This design was run with modified .lib files in place of the original ASAP7 PDK's. Gate delays, capacitances and power were changed (see the excerpt below), so these are not the results of the original ASAP7. The PDK's .lef, .gds and wire RC files are unchanged.

## config.mk

```make
export PLATFORM = asap7
export DESIGN_NAME = hilo_sequencer_flat
export DESIGN_NICKNAME = d
export VERILOG_FILES = /design/src/rtl/hilo_if.sv /design/src/rtl/hilo_sequencer.sv /design/src/flat_wrapper.sv
export SDC_FILE = /design/constraint.sdc
export NUM_CORES = 1
export LEC_CHECK = 0
export ABC_AREA = 1
export BUFFER_PORTS_ARGS = -buffer_cell BUFx2_ASAP7_75t_R
export CAP_MARGIN = 0
export CORE_ASPECT_RATIO = 2
export CORE_MARGIN = 2
export CORE_UTILIZATION = 40
export CORNER = WC
export DETAILED_ROUTE_END_ITERATION = 10
export PLACE_DENSITY = 0.78
export SLEW_MARGIN = 20
export SYNTH_ARGS = -nofsm -noshare
export SYNTH_HDL_FRONTEND = slang
export SYNTH_SLANG_ARGS = --single-unit
export WC_NLDM_LIB_FILES = /design/modified/asap7sc7p5t_AO_RVT_SS_nldm_211120.lib /design/modified/asap7sc7p5t_INVBUF_RVT_SS_nldm_220122.lib /design/modified/asap7sc7p5t_OA_RVT_SS_nldm_211120.lib /design/modified/asap7sc7p5t_SIMPLE_RVT_SS_nldm_211120.lib /design/modified/asap7sc7p5t_SEQ_RVT_SS_nldm_220123.lib
```

## constraint.sdc

```tcl
# times in ps, capacitances in fF
create_clock -name clk -period 165 [get_ports clk]
set_input_delay 0 -clock clk [delete_from_list [all_inputs] [get_ports clk]]
set_output_delay 0 -clock clk [all_outputs]
set_load 2 [all_outputs]
```

## src/rtl/hilo_if.sv

```systemverilog
// Datapath/multiplier-facing bundle of the HI/LO sequencer: requests, multiplier
// handshake and the architectural register view.
interface hilo_if #(
   parameter int unsigned DATA_W = 32
) ();
   logic              mult_req;
   logic              mthi_we;
   logic              mtlo_we;
   logic [DATA_W-1:0] wr_data;
   logic [DATA_W-1:0] mul_hi;
   logic [DATA_W-1:0] mul_lo;
   logic              mul_clr;
   logic              mul_en;
   logic              rd_req;
   logic              rd_sel;
   logic [DATA_W-1:0] rd_data;
   logic              stall;
   logic              busy;
   logic [DATA_W-1:0] hi;
   logic [DATA_W-1:0] lo;

   modport slave (
      input  mult_req, mthi_we, mtlo_we, wr_data, mul_hi, mul_lo, rd_req, rd_sel,
      output mul_clr, mul_en, rd_data, stall, busy, hi, lo
   );

   modport master (
      output mult_req, mthi_we, mtlo_we, wr_data, mul_hi, mul_lo, rd_req, rd_sel,
      input  mul_clr, mul_en, rd_data, stall, busy, hi, lo
   );
endinterface

```

## src/rtl/hilo_sequencer.sv

```systemverilog
// Sequences the radix-4 Booth multiplier into HI/LO and services mthi/mtlo/mfhi/mflo.
// Optional macro HILO_BYPASS_EN: forward the multiplier product to reads during CAPTURE.
module hilo_sequencer #(
   parameter int unsigned DATA_W     = 32,
   parameter int unsigned MUL_CYCLES = 16,
   parameter int unsigned CNT_W      = 5
) (
   input logic   clk,
   input logic   rst,
   hilo_if.slave bus
);

   localparam logic [CNT_W-1:0] CNT_LAST = CNT_W'(MUL_CYCLES - 1);

   typedef enum logic [1:0] {
      S_IDLE,
      S_CLEAR,
      S_RUN,
      S_CAPTURE
   } state_e;

   state_e            state_q, state_d;
   logic [CNT_W-1:0]  cnt_q, cnt_d;
   logic [DATA_W-1:0] hi_q, hi_d;
   logic [DATA_W-1:0] lo_q, lo_d;
   logic              mul_clr_q, mul_en_q, busy_q;
   logic              rd_stall_c;
   logic [DATA_W-1:0] rd_data_c;

   // Strobes are registered from the next state so they line up with the state they decode.
   always_ff @(posedge clk or posedge rst) begin
      if (rst) begin
         state_q   <= S_IDLE;
         cnt_q     <= '0;
         hi_q      <= '0;
         lo_q      <= '0;
         mul_clr_q <= 1'b0;
         mul_en_q  <= 1'b0;
         busy_q    <= 1'b0;
      end else begin
         state_q   <= state_d;
         cnt_q     <= cnt_d;
         hi_q      <= hi_d;
         lo_q      <= lo_d;
         mul_clr_q <= (state_d == S_CLEAR);
         mul_en_q  <= (state_d == S_RUN);
         busy_q    <= (state_d != S_IDLE);
      end
   end

   // mt writes and multiply issue only land in IDLE; while busy they stall and are dropped.
   always_comb begin
      state_d = state_q;
      cnt_d   = cnt_q;
      hi_d    = hi_q;
      lo_d    = lo_q;
      unique case (state_q)
         S_IDLE: begin
            if (bus.mthi_we) hi_d = bus.wr_data;
            if (bus.mtlo_we) lo_d = bus.wr_data;
            if (bus.mult_req) state_d = S_CLEAR;
         end
         S_CLEAR: begin
            cnt_d   = '0;
            state_d = S_RUN;
         end
         S_RUN: begin
            cnt_d = cnt_q + CNT_W'(1);
            if (cnt_q == CNT_LAST) state_d = S_CAPTURE;
         end
         S_CAPTURE: begin
            hi_d    = bus.mul_hi;
            lo_d    = bus.mul_lo;
            state_d = S_IDLE;
         end
         default: state_d = S_IDLE;
      endcase
   end

`ifdef HILO_BYPASS_EN
   always_comb begin
      rd_stall_c = bus.rd_req & (state_q != S_CAPTURE);
      if (state_q == S_CAPTURE) rd_data_c = bus.rd_sel ? bus.mul_hi : bus.mul_lo;
      else                      rd_data_c = bus.rd_sel ? hi_q : lo_q;
   end
`else
   always_comb begin
      rd_stall_c = bus.rd_req;
      rd_data_c  = bus.rd_sel ? hi_q : lo_q;
   end
`endif

   assign bus.stall   = busy_q & (rd_stall_c | bus.mult_req | bus.mthi_we | bus.mtlo_we);
   assign bus.rd_data = rd_data_c;
   assign bus.mul_clr = mul_clr_q;
   assign bus.mul_en  = mul_en_q;
   assign bus.busy    = busy_q;
   assign bus.hi      = hi_q;
   assign bus.lo      = lo_q;

endmodule
```

## src/flat_wrapper.sv

```systemverilog
// flat-port wrapper written by rule: the top's interface ports become plain ports
module hilo_sequencer_flat 
#(
   parameter int unsigned DATA_W     = 32,
   parameter int unsigned MUL_CYCLES = 16,
   parameter int unsigned CNT_W      = 5
)
  (clk, rst, bus_mult_req, bus_mthi_we, bus_mtlo_we, bus_wr_data, bus_mul_hi, bus_mul_lo, bus_rd_req, bus_rd_sel, bus_mul_clr, bus_mul_en, bus_rd_data, bus_stall, bus_busy, bus_hi, bus_lo);
  hilo_if #(.DATA_W(DATA_W)) bus_i ();
  input logic clk;
  input logic rst;
  input wire logic [$bits(bus_i.mult_req)-1:0] bus_mult_req;
  input wire logic [$bits(bus_i.mthi_we)-1:0] bus_mthi_we;
  input wire logic [$bits(bus_i.mtlo_we)-1:0] bus_mtlo_we;
  input wire logic [$bits(bus_i.wr_data)-1:0] bus_wr_data;
  input wire logic [$bits(bus_i.mul_hi)-1:0] bus_mul_hi;
  input wire logic [$bits(bus_i.mul_lo)-1:0] bus_mul_lo;
  input wire logic [$bits(bus_i.rd_req)-1:0] bus_rd_req;
  input wire logic [$bits(bus_i.rd_sel)-1:0] bus_rd_sel;
  output wire logic [$bits(bus_i.mul_clr)-1:0] bus_mul_clr;
  output wire logic [$bits(bus_i.mul_en)-1:0] bus_mul_en;
  output wire logic [$bits(bus_i.rd_data)-1:0] bus_rd_data;
  output wire logic [$bits(bus_i.stall)-1:0] bus_stall;
  output wire logic [$bits(bus_i.busy)-1:0] bus_busy;
  output wire logic [$bits(bus_i.hi)-1:0] bus_hi;
  output wire logic [$bits(bus_i.lo)-1:0] bus_lo;
  assign bus_i.mult_req = bus_mult_req;
  assign bus_i.mthi_we = bus_mthi_we;
  assign bus_i.mtlo_we = bus_mtlo_we;
  assign bus_i.wr_data = bus_wr_data;
  assign bus_i.mul_hi = bus_mul_hi;
  assign bus_i.mul_lo = bus_mul_lo;
  assign bus_i.rd_req = bus_rd_req;
  assign bus_i.rd_sel = bus_rd_sel;
  assign bus_mul_clr = bus_i.mul_clr;
  assign bus_mul_en = bus_i.mul_en;
  assign bus_rd_data = bus_i.rd_data;
  assign bus_stall = bus_i.stall;
  assign bus_busy = bus_i.busy;
  assign bus_hi = bus_i.hi;
  assign bus_lo = bus_i.lo;
  hilo_sequencer #(.DATA_W(DATA_W), .MUL_CYCLES(MUL_CYCLES), .CNT_W(CNT_W)) u_core (.clk(clk), .rst(rst), .bus(bus_i));
endmodule
```

## asap7_excerpts/config.mk

```make
# Some lines of asap7/config.mk
# The design's config.mk overrides what is set with ?=.
export DONT_USE_CELLS          = *x1p*_ASAP7* *xp*_ASAP7*
export DONT_USE_CELLS          += SDF* ICG*
export IO_PLACER_H             ?= M4
export IO_PLACER_V             ?= M5
export PLACE_DENSITY ?= 0.60
export MIN_ROUTING_LAYER       ?= M2
export MIN_CLK_ROUTING_LAYER   ?= M4
export MAX_ROUTING_LAYER       ?= M7
```

## asap7_excerpts/tech.lef

```lef
# Some lines of asap7/lef/asap7_tech_1x_201209.lef
LAYER M1
  TYPE ROUTING ;
  DIRECTION VERTICAL ;
  PITCH 0.036 ;
  WIDTH 0.018 ;
END M1
LAYER M2
  TYPE ROUTING ;
  DIRECTION HORIZONTAL ;
  WIDTH 0.018 ;
  PITCH 0.045 0.036 ;
END M2
LAYER M3
  TYPE ROUTING ;
  DIRECTION VERTICAL ;
  PITCH 0.036 ;
  WIDTH 0.018 ;
END M3
LAYER M4
  TYPE ROUTING ;
  DIRECTION HORIZONTAL ;
  PITCH 0.048 ;
  WIDTH 0.024 ;
END M4
LAYER M5
  TYPE ROUTING ;
  DIRECTION VERTICAL ;
  PITCH 0.048 ;
  WIDTH 0.024 ;
END M5
LAYER M6
  TYPE ROUTING ;
  DIRECTION HORIZONTAL ;
  PITCH 0.064 ;
  WIDTH 0.032 ;
END M6
LAYER M7
  TYPE ROUTING ;
  DIRECTION VERTICAL ;
  PITCH 0.064 ;
  WIDTH 0.032 ;
  TYPE ROUTING ;
  DIRECTION VERTICAL ;
END M7
# Some lines of asap7/lef/asap7sc7p5t_28_R_1x_220121a.lef
SITE asap7sc7p5t
  CLASS CORE ;
  SIZE 0.054 BY 0.270 ;
END asap7sc7p5t
```

## asap7_excerpts/setRC.tcl

```tcl
# Some lines of asap7/setRC.tcl
# kohm/um and fF/um, for estimates until the routed wires are extracted.
set_layer_rc -layer M2 -resistance 4.62311E-02 -capacitance 1.84542E-01
set_layer_rc -layer M3 -resistance 3.63251E-02 -capacitance 1.53955E-01
set_layer_rc -layer M4 -resistance 2.03083E-02 -capacitance 1.89434E-01
set_layer_rc -layer M5 -resistance 1.93005E-02 -capacitance 1.71593E-01
set_layer_rc -layer M6 -resistance 1.18619E-02 -capacitance 1.76146E-01
set_layer_rc -layer M7 -resistance 1.25311E-02 -capacitance 1.47030E-01
set_wire_rc -signal -resistance 3.23151E-02 -capacitance 1.73323E-01
set_wire_rc -clock -resistance 5.13971E-02 -capacitance 1.44549E-01
```

## asap7_excerpts/modified/cells.lib

```liberty
/* modified .lib: these are not the original PDK's values */
/* Excerpt of the modified library that the flow read. It holds, for a selection of cell families,
   the type with the most instances after synthesis of the first run. Some cells of the worst setup
   path after layout of the first run are included. Some of that path's arcs have their delay table,
   with only the index points near the path's slews and loads. Further tables are examples, with
   their first few index points only. All files have the units and conditions of the first.
   Everything else is left out. */
/* /design/modified/asap7sc7p5t_AO_RVT_SS_nldm_211120.lib (modified) */
library (asap7sc7p5t_AO_RVT_SS_nldm_211120) {
  delay_model : table_lookup;
  capacitive_load_unit (1,ff);
  leakage_power_unit : "1pW";
  time_unit : "1ps";
  voltage_unit : "1V";
  nom_voltage : 0.63;
  lu_table_template (delay_template_7x7_x1) {
    variable_1 : input_net_transition;
    variable_2 : total_output_net_capacitance;
  }
  cell (AO21x1_ASAP7_75t_R) {
    area : 0.08748;
    leakage_power () {
      value : 1356.23;
    }
    pin (Y) {
      direction : output;
      function : "(A1 * A2) + (B)";
      max_capacitance : 46.08;
      timing () {
        related_pin : "A1";
        timing_sense : positive_unate;
        timing_type : combinational;
        cell_rise (delay_template_7x7_x1) {
          index_1 ("5, 10, 20");
          index_2 ("0.72, 1.44");
          values ( \
            "20.1149, 24.3952", \
            "21.1443, 25.4271", \
            "23.1352, 27.3901" \
          );
        }
      }
    }
    pin (A1) {
      direction : input;
      capacitance : 0.581392;
      rise_capacitance : 0.581392;
      fall_capacitance : 0.572978;
    }
    pin (A2) {
      direction : input;
      capacitance : 0.596925;
      rise_capacitance : 0.596656;
      fall_capacitance : 0.596925;
    }
    pin (B) {
      direction : input;
      capacitance : 0.597929;
      rise_capacitance : 0.593635;
      fall_capacitance : 0.597929;
    }
  }
}
/* /design/modified/asap7sc7p5t_INVBUF_RVT_SS_nldm_220122.lib (modified) */
library (asap7sc7p5t_INVBUF_RVT_SS_nldm_211120) {
  lu_table_template (delay_template_7x7_x1) {
    variable_1 : input_net_transition;
    variable_2 : total_output_net_capacitance;
  }
  cell (BUFx16f_ASAP7_75t_R) {
    area : 0.32076;
    pin (Y) {
      direction : output;
      function : "A";
      max_capacitance : 737.28;
      timing () {
        related_pin : "A";
        timing_sense : positive_unate;
        timing_type : combinational;
        cell_rise (delay_template_7x7_x1) {
          index_1 ("20, 40, 80");
          index_2 ("23.04, 46.08");
          values ( \
            "26.1065, 33.2392", \
            "30.9397, 38.0756", \
            "38.5258, 45.7795" \
          );
        }
      }
    }
    pin (A) {
      direction : input;
      capacitance : 2.43734;
      rise_capacitance : 2.43734;
      fall_capacitance : 2.43541;
    }
  }
  cell (BUFx2_ASAP7_75t_R) {
    area : 0.0729;
    leakage_power () {
      value : 1829.32;
    }
    pin (Y) {
      direction : output;
      function : "A";
      max_capacitance : 92.16;
    }
    pin (A) {
      direction : input;
      capacitance : 0.56728;
      rise_capacitance : 0.56728;
      fall_capacitance : 0.56714;
    }
  }
  cell (INVx1_ASAP7_75t_R) {
    area : 0.04374;
    leakage_power () {
      value : 671.8;
    }
    pin (Y) {
      direction : output;
      function : "!A";
      max_capacitance : 46.08;
      timing () {
        related_pin : "A";
        timing_sense : negative_unate;
        timing_type : combinational;
        cell_rise (delay_template_7x7_x1) {
          index_1 ("5, 10, 20");
          index_2 ("0.72, 1.44");
          values ( \
            "6.85586, 10.0901", \
            "8.0768, 11.3333", \
            "10.4949, 13.8199" \
          );
        }
      }
    }
    pin (A) {
      direction : input;
      capacitance : 0.654006;
      rise_capacitance : 0.654006;
      fall_capacitance : 0.653267;
    }
  }
}
/* /design/modified/asap7sc7p5t_SIMPLE_RVT_SS_nldm_211120.lib (modified) */
library (asap7sc7p5t_SIMPLE_RVT_SS_nldm_211120) {
  lu_table_template (delay_template_7x7_x1) {
    variable_1 : input_net_transition;
    variable_2 : total_output_net_capacitance;
  }
  power_lut_template (power_template_7x7_x1) {
    variable_1 : input_transition_time;
    variable_2 : total_output_net_capacitance;
  }
  cell (AND2x2_ASAP7_75t_R) {
    area : 0.08748;
    leakage_power () {
      value : 3094.09;
    }
    pin (Y) {
      direction : output;
      function : "(A * B)";
      max_capacitance : 92.16;
      timing () {
        related_pin : "B";
        timing_sense : positive_unate;
        timing_type : combinational;
        cell_rise (delay_template_7x7_x1) {
          index_1 ("20, 40, 80");
          index_2 ("1.44, 2.88, 5.76");
          values ( \
            "16.7598, 19.6497, 24.7574", \
            "19.9688, 22.8469, 27.9434", \
            "24.668, 27.6311, 32.8253" \
          );
        }
      }
      internal_power () {
        related_pin : "B";
        rise_power (power_template_7x7_x1) {
          index_1 ("5, 10");
          index_2 ("1.44, 2.88, 5.76");
          values ( \
            "0.204107, 0.213, 0.220898", \
            "0.20161, 0.209915, 0.218029" \
          );
        }
      }
    }
    pin (A) {
      direction : input;
      capacitance : 0.384847;
      rise_capacitance : 0.384847;
      fall_capacitance : 0.375952;
    }
    pin (B) {
      direction : input;
      capacitance : 0.421734;
      rise_capacitance : 0.421304;
      fall_capacitance : 0.421734;
    }
  }
  cell (NAND2x1_ASAP7_75t_R) {
    area : 0.08748;
    leakage_power () {
      value : 1223.88;
    }
    pin (Y) {
      direction : output;
      function : "(!A) + (!B)";
      max_capacitance : 46.08;
      timing () {
        related_pin : "A";
        timing_sense : negative_unate;
        timing_type : combinational;
        cell_rise (delay_template_7x7_x1) {
          index_1 ("5, 10, 20");
          index_2 ("0.72, 1.44, 2.88");
          values ( \
            "13.5866, 17.8947, 26.3294", \
            "15.079, 19.4241, 27.8938", \
            "18.29, 22.6087, 31.0787" \
          );
        }
      }
    }
    pin (A) {
      direction : input;
      capacitance : 0.712172;
      rise_capacitance : 0.712172;
      fall_capacitance : 0.687163;
    }
    pin (B) {
      direction : input;
      capacitance : 0.711822;
      rise_capacitance : 0.711751;
      fall_capacitance : 0.711822;
    }
  }
  cell (NOR2x1_ASAP7_75t_R) {
    area : 0.08748;
    leakage_power () {
      value : 1163.18;
    }
    pin (Y) {
      direction : output;
      function : "(!A * !B)";
      max_capacitance : 46.08;
      internal_power () {
        related_pin : "B";
        rise_power (power_template_7x7_x1) {
          index_1 ("5, 10");
          index_2 ("0.72, 1.44, 2.88");
          values ( \
            "0.268595, 0.272504, 0.27465", \
            "0.261393, 0.266082, 0.270004" \
          );
        }
      }
    }
    pin (A) {
      direction : input;
      capacitance : 0.864989;
      rise_capacitance : 0.840045;
      fall_capacitance : 0.864989;
    }
    pin (B) {
      direction : input;
      capacitance : 0.879202;
      rise_capacitance : 0.879202;
      fall_capacitance : 0.877617;
    }
  }
  cell (NOR2x2_ASAP7_75t_R) {
    area : 0.1458;
    pin (Y) {
      direction : output;
      function : "(!A * !B)";
      max_capacitance : 92.16;
      timing () {
        related_pin : "B";
        timing_sense : negative_unate;
        timing_type : combinational;
        cell_rise (delay_template_7x7_x1) {
          index_1 ("5, 10, 20, 40, 80, 160");
          index_2 ("1.44, 2.88, 5.76, 11.52, 23.04");
          values ( \
            "6.29641, 8.7236, 13.46, 22.8402, 41.5856", \
            "7.02454, 9.47825, 14.2423, 23.6424, 42.3158", \
            "8.50583, 10.955, 15.7174, 25.129, 43.7921", \
            "10.5788, 13.8092, 18.9439, 28.3922, 47.0752", \
            "13.0873, 17.4333, 24.3305, 34.9012, 53.6678", \
            "15.8426, 21.7576, 31.0279, 45.0903, 66.889" \
          );
        }
      }
    }
    pin (A) {
      direction : input;
      capacitance : 1.66532;
      rise_capacitance : 1.61786;
      fall_capacitance : 1.66532;
    }
    pin (B) {
      direction : input;
      capacitance : 1.77304;
      rise_capacitance : 1.77304;
      fall_capacitance : 1.77072;
    }
  }
  cell (OR4x1_ASAP7_75t_R) {
    area : 0.10206;
    leakage_power () {
      value : 1270.53;
    }
    pin (Y) {
      direction : output;
      function : "(A) + (B) + (C) + (D)";
      max_capacitance : 46.08;
      timing () {
        related_pin : "A";
        timing_sense : positive_unate;
        timing_type : combinational;
        cell_rise (delay_template_7x7_x1) {
          index_1 ("5, 10");
          index_2 ("0.72, 1.44");
          values ( \
            "10.2466, 12.8404", \
            "11.2427, 13.837" \
          );
        }
      }
    }
    pin (A) {
      direction : input;
      capacitance : 0.620467;
      rise_capacitance : 0.620467;
      fall_capacitance : 0.61731;
    }
    pin (B) {
      direction : input;
      capacitance : 0.571066;
      rise_capacitance : 0.563899;
      fall_capacitance : 0.571066;
    }
    pin (C) {
      direction : input;
      capacitance : 0.566555;
      rise_capacitance : 0.557701;
      fall_capacitance : 0.566555;
    }
    pin (D) {
      direction : input;
      capacitance : 0.58794;
      rise_capacitance : 0.577126;
      fall_capacitance : 0.58794;
    }
  }
  cell (TIEHIx1_ASAP7_75t_R) {
    area : 0.04374;
    leakage_power () {
      value : 0.880246;
    }
    pin (H) {
      direction : output;
      function : "1";
    }
  }
}
/* /design/modified/asap7sc7p5t_SEQ_RVT_SS_nldm_220123.lib (modified) */
library (asap7sc7p5t_SEQ_RVT_SS_nldm_220123) {
  lu_table_template (delay_template_7x7) {
    variable_1 : input_net_transition;
    variable_2 : total_output_net_capacitance;
  }
  power_lut_template (passive_power_template_7x1) {
    variable_1 : input_transition_time;
  }
  cell (DFFASRHQNx1_ASAP7_75t_R) {
    area : 0.37908;
    leakage_power () {
      value : 5205.71;
    }
    pin (QN) {
      direction : output;
      function : "IQN";
      max_capacitance : 46.08;
      timing () {
        related_pin : "CLK";
        timing_sense : non_unate;
        timing_type : rising_edge;
        cell_fall (delay_template_7x7) {
          index_1 ("10, 20, 40");
          index_2 ("1.44, 2.88, 5.76, 11.52");
          values ( \
            "56.762, 65.565, 78.2973, 98.5726", \
            "59.0424, 67.8485, 80.5864, 100.849", \
            "63.3231, 72.1351, 84.8644, 105.149" \
          );
        }
      }
    }
    pin (CLK) {
      direction : input;
      capacitance : 0.329826;
      rise_capacitance : 0.329826;
      fall_capacitance : 0.329381;
      internal_power () {
        when : "(!D * !RESETN * !SETN * !QN)";
        rise_power (passive_power_template_7x1) {
          index_1 ("5, 10, 20");
          values ( \
            "0.252599, 0.250728, 0.247765" \
          );
        }
      }
    }
    pin (D) {
      direction : input;
      capacitance : 0.401136;
      rise_capacitance : 0.401136;
      fall_capacitance : 0.396487;
    }
    pin (RESETN) {
      direction : input;
      capacitance : 0.535059;
      rise_capacitance : 0.535059;
      fall_capacitance : 0.53281;
    }
    pin (SETN) {
      direction : input;
      capacitance : 0.780072;
      rise_capacitance : 0.780072;
      fall_capacitance : 0.779684;
    }
    ff (IQN,IQNN) {
      clear : "!SETN";
      clocked_on : "CLK";
      next_state : "!D";
      preset : "!RESETN";
    }
  }
}
```

# results with the modified .lib
---- Word-level counts from Yosys, hierarchy flattened ----
Index checks and enable logic that the tools add are counted.
operators by class
  add/sub/neg operators ................... 1
  equality and inequality tests ........... 8
  muxes and demuxes ....................... 9
  bitwise logic cells ..................... 4
  reduce and logical (&&, ||, !) cells .... 6
operators with widths
  cell                                                             number
  32-bit case mux with 2 select lines                              2
  32-bit two-way mux                                               3
  5-bit case mux with 2 select lines                               1
  2-bit case mux with 4 select lines                               1
  2-bit == test, second input constant                             3
  2-bit nonzero test                                               3
  5-bit by 1-bit adder with 5-bit output, second input constant    1
  5-bit by 4-bit == test with 1-bit output, second input constant  1
  2-bit by 1-bit == test with 1-bit output, second input constant  2
  2-bit two-way mux                                                2
  2-bit != test, second input constant                             2
  2-bit AND reduction                                              2
  1-bit bitwise OR                                                 3
  2-bit zero test                                                  1
  1-bit AND                                                        1
word-level totals
  bits in registers ....................... 74
  input port bits ......................... 103

---- Logic depth before layout (Yosys ltp) ----
Gate-level depths: netlist of the first run.
  depth after elaboration ................. 4
  mapped depth ............................ 7
  depth with buffers taken out ............ 6

---- Worst setup path after synthesis of the first run ----
Ideal clock, no wire load.
  kind .................................... register to register
  from .................................... register u_core.state_q[1]
  to ...................................... register u_core.lo_q[10], in the netlist u_core.bus.lo[10]
  arrival ................................. 167.1 ps
  required time ........................... 145.2 ps
  slack ................................... -21.9 ps
  cell stages (with the launch flop) ...... 7
  cells stage by stage .................... DFFASRHQNx1 > BUFx6f > NOR2x2 > NOR2x2 > BUFx2 > AND2x2 > NOR2x2
between the ends
  cells in the longest elaborated chain, start to end .. 3
RTL lines
  item                                                           line                  source
  from (decl)                                                    hilo_sequencer.sv:22  state_e state_q, state_d;
  from (signal assigned)                                         hilo_sequencer.sv:41  state_q <= state_d;
  2-bit == test or 2-bit zero test (tied branches)               hilo_sequencer.sv:57  unique case (state_q)
  2-bit nonzero test (no line) or 2-bit != test (tied branches)  --
  2-bit AND reduction (no line)                                  --
  to (signal assigned)                                           hilo_sequencer.sv:44  lo_q <= lo_d;
  to (decl)                                                      hilo_sequencer.sv:25  logic [DATA_W-1:0] lo_q, lo_d;
Parallel ways exist; a longest one is shown, timed or not.
A chain may end at the register's enable or synchronous reset.

---- Final worst setup path of the first run ----
  from .................................... register u_core.state_q[0]
  to ...................................... register u_core.hi_q[15], in the netlist u_core.bus.hi[15]
between the ends
  cells in the longest elaborated chain, start to end .. 3
RTL lines
  item                                                           line                  source
  2-bit zero test or 2-bit == test (tied branches)               hilo_sequencer.sv:57
  2-bit != test (no line) or 2-bit nonzero test (tied branches)  --
  2-bit AND reduction (no line)                                  --
  to (signal assigned)                                           hilo_sequencer.sv:43  hi_q <= hi_d;
  to (decl)                                                      hilo_sequencer.sv:24  logic [DATA_W-1:0] hi_q, hi_d;
Parallel ways exist; a longest one is shown, timed or not.

---- The excerpt's cells in the synthesized netlist of the first run ----
instances and area
  library cell                  number  area of all instances (um^2)
  AND2x2                        133     11.635
  INVx1                         110     4.811
  NOR2x1                        86      7.523
  DFFASRHQNx1                   74      28.052
  NOR2x2                        63      9.185
  AO21x1                        32      2.799
  BUFx2                         14      1.021
  OR4x1                         1       0.102
  NAND2x1                       1       0.087
  TIEHIx1                       1       0.044
  types not in the excerpt (9)  95      14.011
  total                         610     79.271

---- Slew, load and delay along the final worst setup path of the first run ----
Extracted parasitics: loads include the wires, and delays are computed at the effective capacitance, not at the whole load.
start of the path
  kind .................................... register to register
  launch clock arrival .................... 62.3 ps
arc by arc
  library cell  arc        edge in and out  input wire delay (ps)  input transition (ps)  load capacitance (fF)  cell delay (ps)
  DFFASRHQNx1   CLK -> QN  rise -> fall     0.0                    22.3                   3.60                   71.4
  NOR2x2        B -> Y     fall -> rise     0.3                    42.4                   10.34                  26.5
  BUFx16f       A -> Y     rise -> rise     0.9                    43.9                   35.51                  28.2
  AND2x2        B -> Y     rise -> rise     21.8                   73.4                   1.07                   23.1
  NOR3x1        C -> Y     rise -> fall     0.1                    9.0                    1.83                   11.7
  NOR2x2        B -> Y     fall -> rise     0.1                    16.4                   0.44                   6.3
end of the path
  arrival ................................. 252.7 ps
  required time ........................... 208.1 ps
  slack ................................... -44.6 ps

# results with the modified .lib
==> results.ini, run 1 <==
[critical_path]
worstSetupEndpointType=flop
cpMostUsedCell=NOR2x2
slowest_stage=DFFASRHQNx1
crit_chain=NOR2x2, BUFx16f, AND2x2, NOR3x1, NOR2x2
worstPathArrival_ps=253
critPathLaunchType=flop
crit_buf_inv=1
cp_max_fo=44
critPathKind=flop to flop
critPathMaxStageDelay_ps=71
critPathRequiredTime_ps=208
crit_family=flip-flops

[grt]
grt_util_all_layers_pct=8.36
grt_pass1_vias=7038
gr-total-overflow=0
grt_max_degree=75
grt_pass1_wl_mm=3.55

[placement]
dp_hpwl_mm=1.56
globalplace.congestion=0.576
io_buffer_count=202

[yosys]
synth_top_cell_by_area=DFFASRHQNx1
synth_top_area_share_pct=35.4
synth_cells=610
synth.avg_cell_area_um2=0.130
async_flop_share_pct=100
synthTopCellsByArea=DFFASRHQNx1 35%, AND2x2 15%, NOR3x1 14%
syn_area_um2=79.3
synth.top_cells.by_count=133 x AND2x2, 110 x INVx1, 86 x NOR2x1
yosysSeqAreaShare_pct=35.4
yosysMostFrequentCell=AND2x2
synth_top_flop_cell=DFFASRHQNx1
ys_seq_elements=74
yosys_warnings=1
post_synth_num_cell_types=19

[drt]
finalWirelength_mm=2.52
drtIter0Drc=62
drc=0
viasPerCell=5.53
wl_m2_um=705
top_layer=M7
vias=7212
drtPass1Iterations=3
m4WireLength_um=275
wl_m3_mm=1.33
drt-wirelength-per-cell_um=1.93
ant_nets=0

[floorplanning]
die_y_um=23.9
ios=203
fp.dieW_um=14.0
die_area_um2=334
initial_core_util_pct=40.7
coreArea_um2=195
rows=73

[pwr]
total_power_uw=4880
static-leakage-power_uw=1.55
p_per_area_mw_per_mm2=37900
ir_worst_vdd_uv=14600

[cts]
clock_path_buffers=2
cts_root_buf=BUFx4
h-tree-depth=3
cts.clk_slew.worst_paths_ps=25
cts.sinks=74
clock_latency_ps=62
cts_tree=done
cts-buffers-inserted=9

[sta]
rsz0062_at_grt=true
min_period_ps=210
fmax_ghz=4.77
drv_slew=0
hold_viol_final=0
min_period_over_period_pct=127
relSlewSlack_pct=65.7
fin_skew_ps=4.68
fin_tns_setup_ps=-3266
timing.final.ws_setup_ps=-44.6
setup_viol=154
fin_hold_ws_ps=1.83
worst_pin_slew_ps=110

[flow_run]
cap_viol_max_count=0

[final_layout]
num_antenna_cells=0
final_nets=1257
area_growth_syn_to_layout_pct=62.4
fin_util_pct=66.1
fill_cells=822
drive_above_1_share_pct=64.2

[status]
violations=negative setup slack
outcome=finished, violations left

[worst_hold_path]
hold_class=input pin to flop

[final timing paths]
check | slack [ps] | to | from | depth (start not counted)
max in group asynchronous | 116 | u_core.bus.hi[26] | rst | 5
min reg2reg | 57 | u_core.bus.hi[3] | u_core.bus.hi[3] | 2
max reg2reg | -45 | u_core.bus.hi[15] | u_core.state_q[0] | 5
min in group asynchronous | 12 | u_core.bus.hi[8] | rst | 5
min | 2 | u_core.bus.lo[12] | bus_mul_lo[12] | 6
max | -45 | u_core.bus.hi[15] | u_core.state_q[0] | 5
[sequential cells by signal, summed over array words and instances, names as in the netlist]
register	cells
u_core.bus.hi	32
u_core.bus.lo	32
u_core.cnt_q	5
u_core.state_q	2
u_core.bus.busy	1
u_core.bus.mul_clr	1
u_core.bus.mul_en	1
[cell type report]
| cell class | instances | area (µm²) | share of cell area [%] |
|---|---|---|---|
| repair buffers | 490 | 41.5 | 32.2 |
| flip-flops and latches | 74 | 28.1 | 21.8 |
| clock buffers | 16 | 2.01 | 1.56 |
| multi-input cells | 391 | 44.2 | 34.3 |
| inverters | 114 | 5.53 | 4.29 |
| tie cells | 74 | 3.24 | 2.51 |
| well taps | 146 | 4.26 | 3.31 |
[where the power goes]
| part | total [µW] | internal (µW) | switching [µW] |
|---|---|---|---|
| registers | 1040 | 892 | 150 |
| logic | 3410 | 2200 | 1200 |
| clock network | 435 | 304 | 131 |
| total | 4880 | 3400 | 1480 |
[repair_timing]
action                     CTS  global route
setup buffers               40            12
hold buffers               201            10
setup endpoints to repair  120           170
hold endpoints to repair   141            10
pin swaps                    1             4
gates cloned                 0             4
gates resized for setup    110           109
[worst register-to-register path, delay by kind of cell, from the launching register on]
kind	cells	stage delay, ps
AND/OR/NAND/NOR	4	90
flip-flops	1	71
buffers and inverters	1	29
[cells in the final DEF (no fill, tap or decap), types with 9 or more instances in the layout]
master       Yosys  routed
TIEHIx1          1      74
NOR2x1          86      86
BUFx6f           1      44
BUFx2           14     348
BUFx3           11      94
NOR3x1          68      63
BUFx4            0       9
INVx2            3      35
INVx1          110      78
AO21x1          32      32
AND2x2         133     123
DFFASRHQNx1     74      74
AND2x4           0      10
NOR2x2          63      64
[routing by layer]
layer	GRT usage, %	up-vias
M1	-	2805
M6	0	6
M3	18.8	510
M2	14.3	3732
M4	2.99	153
M5	4.32	6
M7	0	-
[per-stage QoR]
| stage | setup WS (ps) | cell area (µm²) | instances |
|---|---|---|---|
| 3_5_place_dp | -28.8 | 101 | 1022 |
| 2_1_floorplan | -19.5 | 82.7 | 683 |
| 6_report | -44.6 | 129 | 1305 |
| 4_1_cts | -31.7 | 123 | 1279 |
| 5_1_grt | -50.6 | 129 | 1305 |
| 3_3_place_gp | -24.1 | 101 | 1022 |
[cell families (layout without fill, tap and decap cells)]
family | after synthesis | in the layout | share of synthesized area (%)
other cells | 1 | 74 | 0.0552
simple gates | 356 | 357 | 50.2
flops | 74 | 74 | 35.4
buf+inv | 145 | 620 | 10.5
compound gates | 34 | 34 | 3.83
(Power assumes the default switching activity.)
==> inputs of run 2 (changes only) <==
--- a/config.mk
+++ b/config.mk
@@ -13,7 +13,8 @@
 export CORE_UTILIZATION = 40
 export CORNER = WC
 export DETAILED_ROUTE_END_ITERATION = 10
-export PLACE_DENSITY = 0.78
+export GPL_ROUTABILITY_DRIVEN = 0
+export PLACE_DENSITY = 0.69
 export SLEW_MARGIN = 20
 export SYNTH_ARGS = -nofsm -noshare
 export SYNTH_HDL_FRONTEND = slang
# results with the modified .lib
==> run 2 against run 1 <==
Against the previous run: the run still ends with negative setup slack unresolved; first-iteration DRC count is 1.6% higher; die area stayed put; wire length is 2.5% higher; non-clock buffer count is 53 higher; largest power group unchanged.
==> results.ini, run 2 (same netlist as run 1, synthesis figures left out) <==
[status]
outcome=finished, violations left
violations=negative setup slack

[cts]
cts_root_buf=BUFx4
cts_tree=done
clock_latency_ps=62
cts.sinks=74
cts.clk_slew.worst_paths_ps=22
clock_path_buffers=2
cts-buffers-inserted=9
h-tree-depth=3

[floorplanning]
fp.dieW_um=14.0
initial_core_util_pct=40.7
die_area_um2=334
ios=203
coreArea_um2=195
die_y_um=23.9
rows=73

[final_layout]
final_cell_mix=374 x BUFx2, 107 x BUFx3, 105 x AND2x2, 81 x INVx1, 75 x NOR2x1
final_area_um2=137
mostFrequentLayoutCell=BUFx2
drive_above_1_share_pct=67.1
fin_util_pct=70.3
area_growth_syn_to_layout_pct=72.9
num_antenna_cells=0
final_nets=1309

[critical_path]
crit_family=flip-flops
crit_chain=NOR2x2, BUFx6f, BUFx24, AND2x2, NOR3x1, NOR2x2
critPathKind=flop to flop
slowest_stage=DFFASRHQNx1
crit_buf_inv=2
critPathLaunchType=flop
cp_max_fo=27
rr_startpoint=u_core.state_q[1]
worstPathArrival_ps=248
rrSetupSlack_ps=-40
regToRegEndpoint=u_core.bus.hi[15]
cpMostUsedCell=NOR2x2
critPathRequiredTime_ps=208
worstSetupEndpointType=flop
critPathMaxStageDelay_ps=71
rr_worst_depth=6

[placement]
dp_hpwl_mm=1.61
io_buffer_count=202
place_area_um2=101

[pwr]
static-leakage-power_uw=1.74
p_per_area_mw_per_mm2=37300
ir_worst_vdd_uv=13500

[drt]
wl_m2_um=771
m4WireLength_um=238
drt-wirelength-per-cell_um=1.90
wl_m3_mm=1.41
drtIter0Drc=63
vias=7360
drtPass1Iterations=4
viasPerCell=5.42
drc=0
ant_nets=0
finalWirelength_mm=2.58

[grt]
grt_max_degree=55
grt_util_all_layers_pct=8.10
grt_pass1_vias=6962
grt_pass1_wl_mm=3.44
gr-total-overflow=0

[flow_run]
cap_viol_max_count=0

[sta]
worst_pin_slew_ps=99.6
timing.final.ws_setup_ps=-40.4
rsz0062_at_grt=true
drv_slew=0
fin_skew_ps=3.31
fmax_ghz=4.87
setup_viol=151
relSlewSlack_pct=68.9
min_period_over_period_pct=124
min_period_ps=205
hold_viol_final=0

[worst_hold_path]
hold_class=input pin to asynchronous set/reset pin

[run 2: changes by cell type in the layout (fill, tap and decap cells not counted), sizes merged]
cell  previous run  this run
BUF            506       559
NOR2           150       149
[run 2: layer usage]
metal,vias up,GRT usage (%),part of all wire (%)
M3,437,18.2,55
M1,2901,-,-
M5,0,4.34,6.1
M7,-,0,0
M2,3889,13.6,30
M6,0,0,0
M4,133,2.99,9.2
[run 2: worst max-delay path by stage]
stage | end | cells past startpoint | slack, ps | startpoint
6_report | u_core.bus.hi[15] | 6 | -40 | u_core.state_q[1]
5_1_grt | u_core.bus.hi[15] | 6 | -44 | u_core.state_q[0]
4_1_cts | u_core.cnt_q[4] | 6 | -30 | u_core.state_q[1]
3_5_place_dp | u_core.cnt_q[4] | 6 | -28 | u_core.state_q[1]
3_3_place_gp | u_core.bus.lo[17] | 5 | -26 | u_core.state_q[1]
2_1_floorplan | u_core.bus.hi[29] | 6 | -20 | u_core.state_q[0]
[run 2: final cells by class]
cell class                      count  area [µm²]
Tie cell                           74        3.24
Timing Repair Buffer              543        47.6
Clock buffer                       16        1.56
Tap cell                          146        4.26
Sequential cell                    74        28.1
Multi-Input combinational cell    390        46.8
Inverter                          114        5.48
Fill cell                         881        57.8
[run 2: per-stage QoR]
step	instances	total power, µW	worst slack, ps	TNS (ps)	hold WS [ps]
6_report	1357	5110	-40.4	-3185	3.88
5_1_grt	1357	5260	-44.1	-4361	-0.206
4_1_cts	1288	4440	-30.1	-2831	0.00887
3_5_place_dp	1019	3520	-28.5	-1673	23.9
3_3_place_gp	1019	3500	-26.4	-1569	24.3
2_1_floorplan	683	2890	-19.5	-1273	15.0
[run 2: timing repair]
item | CTS | global route
hold buffers | 212 | 39
setup buffers | 40 | 23
gates resized for setup | 116 | 172
pin swaps | 2 | 20
setup endpoints to repair | 122 | 170
hold endpoints to repair | 83 | 39
gates cloned | 1 | 7
[run 2: report_power, final]
group          internal (µW)  switching [µW]  leakage, µW  total (µW)
Sequential               892             147        0.251        1040
Combinational           2470            1260         1.46        3740
Clock                    213             124       0.0240         338
[run 2: worst reg2reg max path, stage delays in order, from the launching register on]
cell	delay (ps)
DFFASRHQNx1	71
NOR2x2	23
BUFx6f	22
BUFx24	23
AND2x2	29
NOR3x1	12
NOR2x2	7
